## config.mk

```make
export PLATFORM = ihp-sg13g2
export DESIGN_NAME = display_scan_driver
export DESIGN_NICKNAME = d
export VERILOG_FILES = /design/src/rtl/stopwatch_disp_pkg.sv /design/src/rtl/seg7_decoder.sv /design/src/rtl/display_scan_driver.sv
export SDC_FILE = /design/constraint.sdc
export NUM_CORES = 1
export LEC_CHECK = 0
export BUFFER_PORTS_ARGS = -buffer_cell sg13g2_buf_2
export CAP_MARGIN = 10
export CORE_MARGIN = 30
export CORE_UTILIZATION = 55
export DETAILED_ROUTE_END_ITERATION = 8
export GPL_ROUTABILITY_DRIVEN = 1
export PLACE_DENSITY = 0.89
export SYNTH_ARGS = -nofsm -noshare
export SYNTH_HDL_FRONTEND = slang
export SYNTH_SLANG_ARGS = --single-unit
```

## constraint.sdc

```tcl
create_clock -name clk -period 1.3 [get_ports clk]
set_input_delay 0.13 -clock clk [delete_from_list [all_inputs] [get_ports clk]]
set_output_delay 0.13 -clock clk [all_outputs]
set_load 0.05 [all_outputs]
```

## src/rtl/stopwatch_disp_pkg.sv

```systemverilog
// rtl/stopwatch_disp_pkg.sv - glyph codes, scan states and seven-segment decode
//
// Purpose: values shared by the stopwatch display blocks.
//   CODE_*        glyph codes (above the decimal digits) that the code muxes return
//   scan_state_t  BLANK / SHOW slot states of the scan driver
//   seg7_decode   4-bit glyph code -> active-low segments {g,f,e,d,c,b,a}
package stopwatch_disp_pkg;

  localparam logic [3:0] CODE_DASH     = 4'hA;
  localparam logic [3:0] CODE_E        = 4'hB;
  localparam logic [3:0] CODE_R        = 4'hC;
  localparam logic [3:0] CODE_ERR_ZERO = 4'hD;
  localparam logic [3:0] CODE_BLANK    = 4'hE;
  localparam logic [3:0] CODE_C        = 4'hF;

  localparam logic [6:0] SEG_OFF = 7'h7F;

  typedef enum logic {BLANK, SHOW} scan_state_t;

  // Segments are active-low: a 0 bit lights that segment.
  function automatic logic [6:0] seg7_decode(input logic [3:0] code);
    logic [6:0] seg;
    case (code)
      4'h0:          seg = 7'h40;
      4'h1:          seg = 7'h79;
      4'h2:          seg = 7'h24;
      4'h3:          seg = 7'h30;
      4'h4:          seg = 7'h19;
      4'h5:          seg = 7'h12;
      4'h6:          seg = 7'h02;
      4'h7:          seg = 7'h78;
      4'h8:          seg = 7'h00;
      4'h9:          seg = 7'h10;
      CODE_DASH:     seg = 7'h3F;
      CODE_E:        seg = 7'h06;
      CODE_R:        seg = 7'h2F;
      CODE_ERR_ZERO: seg = 7'h40;
      CODE_BLANK:    seg = SEG_OFF;
      CODE_C:        seg = 7'h46;
      default:       seg = SEG_OFF;
    endcase
    return seg;
  endfunction

endpackage

```

## src/rtl/seg7_decoder.sv

```systemverilog
// rtl/seg7_decoder.sv - combinational glyph-code to seven-segment decoder
//
// Purpose: thin wrapper around seg7_decode so any display block can drop it in.
// Ports:
//   code   in   4  glyph code
//   seg_n  out  7  segments {g,f,e,d,c,b,a}, active-low
module seg7_decoder
  import stopwatch_disp_pkg::*;
(
  input  logic [3:0] code,
  output logic [6:0] seg_n
);

  assign seg_n = seg7_decode(code);

endmodule

```

## src/rtl/display_scan_driver.sv

```systemverilog
// rtl/display_scan_driver.sv - time-multiplexed 4-digit common-anode display driver
//
// Purpose: scans digits 0..3, asks the code muxes for each digit's glyph via s,
// latches the returned code after a one-cycle blanking gap and lights one anode.
// Optional macro SCAN_BLINK_EN: blink the whole display while error_in is high.
// Ports:
//   clk       in   1  system clock
//   rst_n     in   1  synchronous active-low reset
//   s         out  2  digit select to the code muxes (00 = rightmost)
//   y_in      in   4  glyph code for the current s
//   error_in  in   1  error level (only used with SCAN_BLINK_EN)
//   an_n      out  4  anode enables, active-low
//   seg_n     out  7  segments {g,f,e,d,c,b,a}, active-low
//   dp_n      out  1  decimal point, active-low
module display_scan_driver
  import stopwatch_disp_pkg::*;
#(
  parameter int REFRESH_DIV = 50000,
  parameter int BLINK_TICKS = 128,
  parameter int DP_DIGIT    = 2
) (
  input  logic       clk,
  input  logic       rst_n,
  output logic [1:0] s,
  input  logic [3:0] y_in,
  input  logic       error_in,
  output logic [3:0] an_n,
  output logic [6:0] seg_n,
  output logic       dp_n
);

  localparam int            PW       = (REFRESH_DIV > 1) ? $clog2(REFRESH_DIV) : 1;
  localparam logic [PW-1:0] PRE_LAST = PW'(REFRESH_DIV - 1);
  localparam logic [1:0]    DP_SEL   = 2'(DP_DIGIT);

  logic [PW-1:0] pre_cnt;
  logic          tick;
  logic          lit_en;
  logic [6:0]    seg_dec;

  scan_state_t state, state_nx;
  logic [1:0]  s_nx;
  logic [3:0]  an_nx;
  logic [6:0]  seg_nx;
  logic        dp_nx;

  assign tick = (pre_cnt == PRE_LAST);

  seg7_decoder u_dec (
    .code  (y_in),
    .seg_n (seg_dec)
  );

  always_ff @(posedge clk) begin
    if (!rst_n || tick) pre_cnt <= '0;
    else                pre_cnt <= pre_cnt + 1'b1;
  end

`ifdef SCAN_BLINK_EN
  localparam int            BW         = (BLINK_TICKS > 1) ? $clog2(BLINK_TICKS) : 1;
  localparam logic [BW-1:0] BLINK_LAST = BW'(BLINK_TICKS - 1);

  logic [BW-1:0] blink_cnt;
  logic          blink_on;

  always_ff @(posedge clk) begin
    if (!rst_n || !error_in) begin
      blink_cnt <= '0;
      blink_on  <= 1'b1;
    end else if (tick) begin
      if (blink_cnt == BLINK_LAST) begin
        blink_cnt <= '0;
        blink_on  <= ~blink_on;
      end else begin
        blink_cnt <= blink_cnt + 1'b1;
      end
    end
  end

  // Once error_in drops the slot being latched is lit even though blink_on
  // only returns high on this same edge.
  assign lit_en = blink_on | ~error_in;
`else
  // error_in only matters to the blink option; kept as a named sink.
  logic unused_error_in;
  assign unused_error_in = error_in;
  assign lit_en = 1'b1;
`endif

  always_ff @(posedge clk) begin
    if (!rst_n) begin
      state <= BLANK;
      s     <= 2'b00;
      an_n  <= 4'b1111;
      seg_n <= SEG_OFF;
      dp_n  <= 1'b1;
    end else begin
      state <= state_nx;
      s     <= s_nx;
      an_n  <= an_nx;
      seg_n <= seg_nx;
      dp_n  <= dp_nx;
    end
  end

  always_comb begin
    state_nx = state;
    s_nx     = s;
    an_nx    = an_n;
    seg_nx   = seg_n;
    dp_nx    = dp_n;
    if (tick) begin
      // New slot: advance the select and go dark while the muxes settle.
      state_nx = BLANK;
      s_nx     = s + 2'd1;
      an_nx    = 4'b1111;
    end else if (state == BLANK) begin
      // y_in has had a full cycle to follow s; latch it for the whole slot.
      state_nx = SHOW;
      seg_nx   = seg_dec;
      if (lit_en) begin
        an_nx = ~(4'b0001 << s);
        dp_nx = ~(s == DP_SEL);
      end else begin
        an_nx = 4'b1111;
        dp_nx = 1'b1;
      end
    end
  end

endmodule

```

[Word-level counts from Yosys, hierarchy flattened]
Memories as Yosys holds them, arrays and structs flattened. A register that Yosys moved wholly into a read port is not among the register bits.
Cells that the tools add are included.
Storage, ports and cells
  word-level logic and storage cells: 22
  memories kept: 1
  output and inout bits: 14
  bits of input ports: 7
  flip-flop bits (word level): 24
  ROM bits: 112
Cells by class
  bitwise logic cells: 5
  reductions and logical operators: 5
  equal/unequal tests: 2
  shift operators: 1
  add/sub/neg operators: 2
  mux-type cells: 1
Memory list
  (name not given): depth 16, width 7, read ports 1, clocked after memory_dff 1, wr ports 0, RTL line stopwatch_disp_pkg.sv:23  | case (code)
Operator list (count)
  adder 16 x 1 -> 16 bit (second input constant): 1
  equality test 16 bit (second input constant): 1
  inverter 1 bit: 4
  inverter 4 bit: 1
  << shifter 1 x 2 -> 4 bit (first input constant): 1
  adder 2 x 1 -> 2 bit (second input constant): 1
  equality test 2 bit (second input constant): 1
  logical NOT 1 bit: 2
  AND reduction 2 bit: 1
  OR reduction 2 bit: 1
  logical OR 1 bit: 1
  two-way mux 1 bit: 1

[Longest topological paths before layout]
Gate-level depths: netlist of run 1.
  depth in word-level cells: 3
  depth in mapped cells: 6
  mapped depth without buffers: 6

[Cells and area by module]
From an unflattened synthesis of run 1, not the netlist that was laid out.
Unflattened totals
  cells, all modules: 182
  area total of the unflattened synthesis: 3069.9 µm²
Modules (own cells, without submodules)
  display_scan_driver: cells an instance 150, area each 2737.9 µm², times used 1
  seg7_decoder: cells an instance 32, area each 332.0 µm², times used 1

[Worst setup path after synthesis of run 1]
No wires, ideal clock.
  path kind: register to register
  from: reg pre_cnt[3]
  to: reg pre_cnt[8]
  data arrival time: 0.969 ns
  path buffers: 1
  cell stages (with the launch flop): 7
  setup slack: 0.212 ns
  setup time: 0.120 ns
  cell sequence: dfrbpq_1 > nand4_1 > nor4_2 > and2_1 > nand2b_2 > buf_8 > nor2_1
On the way
  cells in the longest elaborated chain, start to end: 2
Ends and longest elaborated chain
  start, declared: RTL line display_scan_driver.sv:36  | logic [PW-1:0] pre_cnt;
  start signal, assigned: RTL line display_scan_driver.sv:56  | else pre_cnt <= pre_cnt + 1'b1;
  parallel branches: the longest is 2 deep, another holds adder 16 x 1 -> 16 bit
Parallel ways; which one is timed is not known.
A chain may end at the register's enable or synchronous reset.

[Worst setup path in the final report of run 1]
  from: reg pre_cnt[2]
  to: reg dp_n
On the way
  cells in the longest elaborated chain, start to end: 3
Ends and longest elaborated chain
  equality test 16 bit: RTL line display_scan_driver.sv:47  | assign tick = (pre_cnt == PRE_LAST);
  inverter 1 bit (no source line)
  AND reduction 2 bit (no source line)
  end signal, assigned: RTL line display_scan_driver.sv:102  | dp_n <= dp_nx;
  end, declared: RTL line display_scan_driver.sv:29  | output logic dp_n
No other way between the ends.

==> results of run 1 <==
[power by group]
part / total, mW / switching [mW] / internal, mW
Sequential: 1.29 / 0.00889 / 1.28
Clock: 0.469 / 0.214 / 0.255
Combinational: 0.145 / 0.0978 / 0.0473
[routing by layer]
layer,wire (um),up-vias,track usage [%]
Metal5,0,-,0
Metal4,111,0,0
Metal3,1810,22,5.29
Metal2,2930,566,11.2
Metal1,-,719,-
[cell type report]
cell class,instances,area (sq um)
inverters,8,45.4
tie cells,31,225
clock inverters,1,5.44
fillers,261,1690
flip-flops and latches,31,1520
repair buffers,35,321
clock buffers,9,131
multi-input cells,126,1230
[state kept, by name, indices dropped and copies added, names as in the netlist]
name and flops:
an_n 4, state 1, s 2, dp_n 1, seg_n 7, pre_cnt 16
[path summary, 6_finish.rpt]
kind	from	to	slack, ps
worst max-delay path	pre_cnt[2]	dp_n	100
worst min-delay path	rst_n	seg_n[3]	100
worst max register to register	pre_cnt[2]	dp_n	100
worst min register to register	seg_n[0]	seg_n[0]	330
[cells by family after synthesis]
group	share of synthesized area, %
simple gates	24.8
other cells	0.253
xor+xnor	7.08
buf+inv	3.92
mux	0.632
compound gates	10.4
flops	52.9
[worst max-delay path: cells and delay by family (launching register included)]
family	cells	cell delay (ps)
and+or+nand+nor	3	560
buffers and inverters	1	160
AOI/OAI and AO/OA	2	170
DFF	1	190
[Yosys cell counts]
| cell type | n | share of area, % |
|---|---|---|
| inv_2 | 1 | 0.25 |
| tiehi | 1 | 0.25 |
| nor4_1 | 2 | 0.76 |
| xnor2_1 | 7 | 3.5 |
| inv_1 | 7 | 1.3 |
| nor3_1 | 9 | 2.8 |
| a221oi_1 | 3 | 1.5 |
| nand2_1 | 13 | 3.3 |
| nor4_2 | 1 | 0.76 |
| or2_1 | 4 | 1.3 |
| a21oi_2 | 1 | 0.51 |
| mux2_1 | 1 | 0.63 |
| nand4_1 | 5 | 1.9 |
| and3_1 | 2 | 0.88 |
| buf_4 | 1 | 0.51 |
| dfrbpq_1 | 31 | 53 |
| xor2_1 | 7 | 3.5 |
| nor2b_1 | 3 | 0.95 |
| nand2b_2 | 1 | 0.51 |
| a22oi_1 | 2 | 0.76 |
| and2_1 | 2 | 0.63 |
| buf_1 | 4 | 1.0 |
| nand2b_1 | 9 | 2.8 |
| nand3_1 | 6 | 1.9 |
| buf_8 | 1 | 0.82 |
| a21oi_1 | 8 | 2.5 |
| o21ai_1 | 16 | 5.1 |
| and4_1 | 1 | 0.51 |
| nor2_1 | 23 | 5.8 |
[cells in the final DEF (no fill, tap or decap)]
cell	n
a21oi_2	1
nand3_1	6
and4_1	1
xor2_1	7
a221oi_1	3
dfrbpq_1	31
o21ai_1	16
nor2_1	23
inv_2	1
nor4_1	2
xnor2_1	7
or2_1	4
a21oi_1	8
tiehi	31
a22oi_1	2
nor2b_1	3
nand2b_2	1
nand2b_1	9
and2_1	2
buf_4	9
mux2_1	1
and3_1	2
nand4_1	5
nand2_1	13
inv_1	8
nor4_2	1
buf_1	14
buf_2	19
buf_8	2
nor3_1	9
[metrics by stage]
step,std cells,hold slack (ps),total power [mW]
CTS,241,101,1.91
floorplan,202,195,1.40
finish,241,102,1.90
global placement,231,306,1.44
global route,241,103,1.96
detailed placement,231,318,1.45
==> impl_metrics.toml, run 1 <==
[run_status]
outcome = "completed"

[layout]
final_util_pct = 67.3
final_nets = 249
final_layout_size_suffix_gt1_share_pct = 14.1
n_antenna_cell = 0
area_growth_pct = 21.2
fin_area_sq_um = 3480

[timing]
drv_fanout = 0
finalClockSkew_ps = 3.90
max_slew.worst_pin.slew_ps = 229
finalSetupViolations = 0
max_slew_margin_pct = 90.9
min_period_ps = 1200
clock.fmax_mhz = 833
rsz0062_at_grt = "false"
finalMaxSlewViolations = 0
setup_ws_ps = 100
tns_ps = 0
hold_viol_final = 0
min_period_over_period_pct = 92.3

[clocking]
holdBufCountCts = 0
cts-htree-levels = 3
cts-root-buf = "buf_4"
numCtsBuffers = 9
postCtsSetupBuffers = 0
clockBufferDepth = 2
clk_latency_ps = 210
cts_tree = "built"
cts-resized-gates = 0
clkTransAtPathRegs_ps = 40
cts_sinks = 31

[yosys]
synth_seq_cells = 31
synth.avg_cell_area_sq_um = 16.7
syn-cell-area_sq_um = 2870
synth_cells = 172
seq_area_frac_synth_pct = 52.9
yosysWarnings = 1
synth.distinct_cells = 29

[pwr]
cellLeakagePower_nw = 122
max-vdd-ir-drop_uv = 9120
power_density_nw_per_um2 = 547

[floorplanning]
core_sq_um = 5170
dieArea_sq_um = 17500
rows = 19
io_pins = 21
start_util_pct = 55.5
tapCellCount = 0
die_y_um = 132
die_x_um = 132

[global_routing]
overflow = 0
grt_usage_pct = 3.94
grt_antenna_before_repair = 0
grt_pass1_wl_mm = 7.80
grt_max_degree = 9
grt_pass1_vias = 1313

[detailed_routing]
drtIter0Drc = 78
routed-via-count = 1307
ant_nets = 0
drc = 0
vias_per_cell = 5.42
routedWlPerCell_um = 20.1
first_pass_iters = 4
wirelength_mm = 4.85

[min_path]
hold_depth = 2
hp-class = "in -> reg"

[setup_path]
critPathMaxFanout = 7
crit_chain = "nand4_1 -> nor4_2 -> a21oi_2 -> buf_1 -> nor3_1 -> a21oi_1"
required_ps = 1390
crit_arrival_ps = 1290
end_kind = "flop"
cp-start-kind = "flop"
r2r_cells = 6
path_class = "reg -> reg"
critPathMaxStageDelay_ps = 220
cp_slowest_cell = "nor4_2"

[placement]
gp_congestion = 0.485
placed_cell_area_sq_um = 3340
dp_slack_ps = 113
io_buffers = 19
post-dp-hpwl_mm = 3.86

[flow_run]
cap_violations = 0
(Power assumes the default switching activity.)
==> run 2: changes to the inputs <==
Settings changed: TNS_END_PERCENT set to 1.
Clock period 1.3 ns to 1.5 ns, I/O delays scaled along.
==> impl_metrics.toml, run 2 (synthesized netlist as in run 1, its figures left out) <==
[run_status]
outcome = "completed"

[pwr]
power_frac_clock_pct = 24.5
max-vdd-ir-drop_uv = 3010
swShare_pct = 16.4
cellLeakagePower_nw = 125
power.net_switching_uw = 268
power_density_nw_per_um2 = 482
p_int_mw = 1.37
sequentialPowerShare_pct = 68.6
p_comb_share_pct = 7.0

[timing]
finalClockSkew_ps = 1.86
hold_slack_ps = 128
drv_fanout = 0
max_slew.worst_pin.slew_ps = 293
min_period_over_period_pct = 86.3
hold_viol_final = 0
finalSetupViolations = 0
max_slew_margin_pct = 88.3
min_period_ps = 1290
finalMaxSlewViolations = 0
rsz0062_at_grt = "false"
tns_ps = 0
clock.fmax_mhz = 772

[floorplanning]
die_y_um = 132
core_sq_um = 5170
tapCellCount = 0
dieArea_sq_um = 17500
io_pins = 21
die_x_um = 132
rows = 19
start_util_pct = 55.5

[detailed_routing]
wl_metal2_mm = 2.62
wl_metal3_mm = 1.79
routed-via-count = 1282
drtIter0Drc = 34
wirelength_mm = 4.57
wl_metal4_um = 158
routedWlPerCell_um = 19.7
first_pass_iters = 4
drc = 0
vias_per_cell = 5.53
ant_nets = 0

[setup_path]
r2r_end = "pre_cnt[1]"
end_kind = "flop"
crit_arrival_ps = 1390
startpoint = "pre_cnt[3]"
r2r_cells = 6
critical_path.endpoint = "pre_cnt[1]"
cp-start-kind = "flop"
reg2reg_from = "pre_cnt[3]"
required_ps = 1590
cp.depth = 6
crit_chain = "nand4_1 -> nor4_2 -> and2_1 -> nand2b_2 -> buf_1 -> nor2_1"
r2r_setup_slack_ps = 210
cp_num_buf_inv = 1
cp_top_family = "simple AND/OR/NAND/NOR gates"
cp_slowest_cell = "dfrbpq_1"
path_class = "reg -> reg"
critPathMaxFanout = 8
critPathMaxStageDelay_ps = 240

[clocking]
cts-resized-gates = 0
postCtsSetupBuffers = 0
cts-htree-levels = 3
numCtsBuffers = 9
clkTransAtPathRegs_ps = 40
cts_tree = "built"
cts-root-buf = "buf_4"
cts_sinks = 31
holdBufCountCts = 0
clockBufferDepth = 2
clk_latency_ps = 210

[placement]
gp_congestion = 0.485
io_buffers = 19
placed_cell_area_sq_um = 3250
post-dp-hpwl_mm = 3.60

[global_routing]
overflow = 0
grt_pass1_wl_mm = 7.37
grt_usage_pct = 3.70
grt_antenna_before_repair = 0
grt_max_degree = 9
grt_pass1_vias = 1272

[layout]
n_antenna_cell = 0
area_growth_pct = 18.0
top_register = "pre_cnt"
final_layout_size_suffix_gt1_share_pct = 14.2
largest_reg_flops = 16
final_cell_mix = "dfrbpq_1, tiehi, nor2_1, buf_2, o21ai_1"
top_regs = "pre_cnt x16, seg_n x7, an_n x4"
final_nets = 240
fin_area_sq_um = 3390

[min_path]
hp-class = "in -> reg"

[flow_run]
cap_violations = 0
[run 2: layout make-up]
cell class	instances	area, sq um
clock inverter	1	5.44
sequential	31	1520
multi-input combinational	126	1230
inverter	8	45.4
fill	262	1780
clock buffer	9	131
tie	31	225
timing repair buffer	26	230
[run 2: how the worst min path moves through the flow]
| stage | start | end | slack [ps] | cells past startpoint |
|---|---|---|---|---|
| 2_1_floorplan | rst_n | seg_n[2] | 220 | 1 |
| 3_3_place_gp | seg_n[6] | seg_n[6] | 310 | 2 |
| 3_5_place_dp | seg_n[4] | seg_n[4] | 320 | 2 |
| 4_1_cts | rst_n | seg_n[2] | 130 | 2 |
| 5_1_grt | rst_n | seg_n[3] | 130 | 2 |
| 6_report | rst_n | seg_n[2] | 130 | 2 |
[run 2: per-stage QoR]
step / utilization (%) / cells / total power [mW] / setup slack (ps)
floorplan: - / 202 / 1.21 / 412
global placement: 62.9 / 222 / 1.24 / 235
detailed placement: 62.9 / 222 / 1.24 / 217
CTS: 65.5 / 232 / 1.65 / 203
global route: 65.5 / 232 / 1.69 / 93.5
finish: 65.5 / 232 / 1.63 / 205
[run 2: power by group through the flow]
| stage | combinational, mW | clock [mW] | sequential, mW |
|---|---|---|---|
| 2_1_floorplan | 0.0571 | 0 | 1.15 |
| 4_1_cts | 0.114 | 0.412 | 1.12 |
| 3_3_place_gp | 0.110 | 0 | 1.13 |
| 3_5_place_dp | 0.113 | 0 | 1.13 |
| 6_report | 0.114 | 0.399 | 1.12 |
| 5_1_grt | 0.124 | 0.446 | 1.12 |
[run 2: layer usage]
| layer | global-route usage, % | part of all wire (%) | vias up |
|---|---|---|---|
| Metal1 | - | - | 697 |
| Metal2 | 10.1 | 57 | 556 |
| Metal3 | 5.27 | 39 | 29 |
| Metal4 | 0 | 3.5 | 0 |
| Metal5 | 0 | 0 | - |
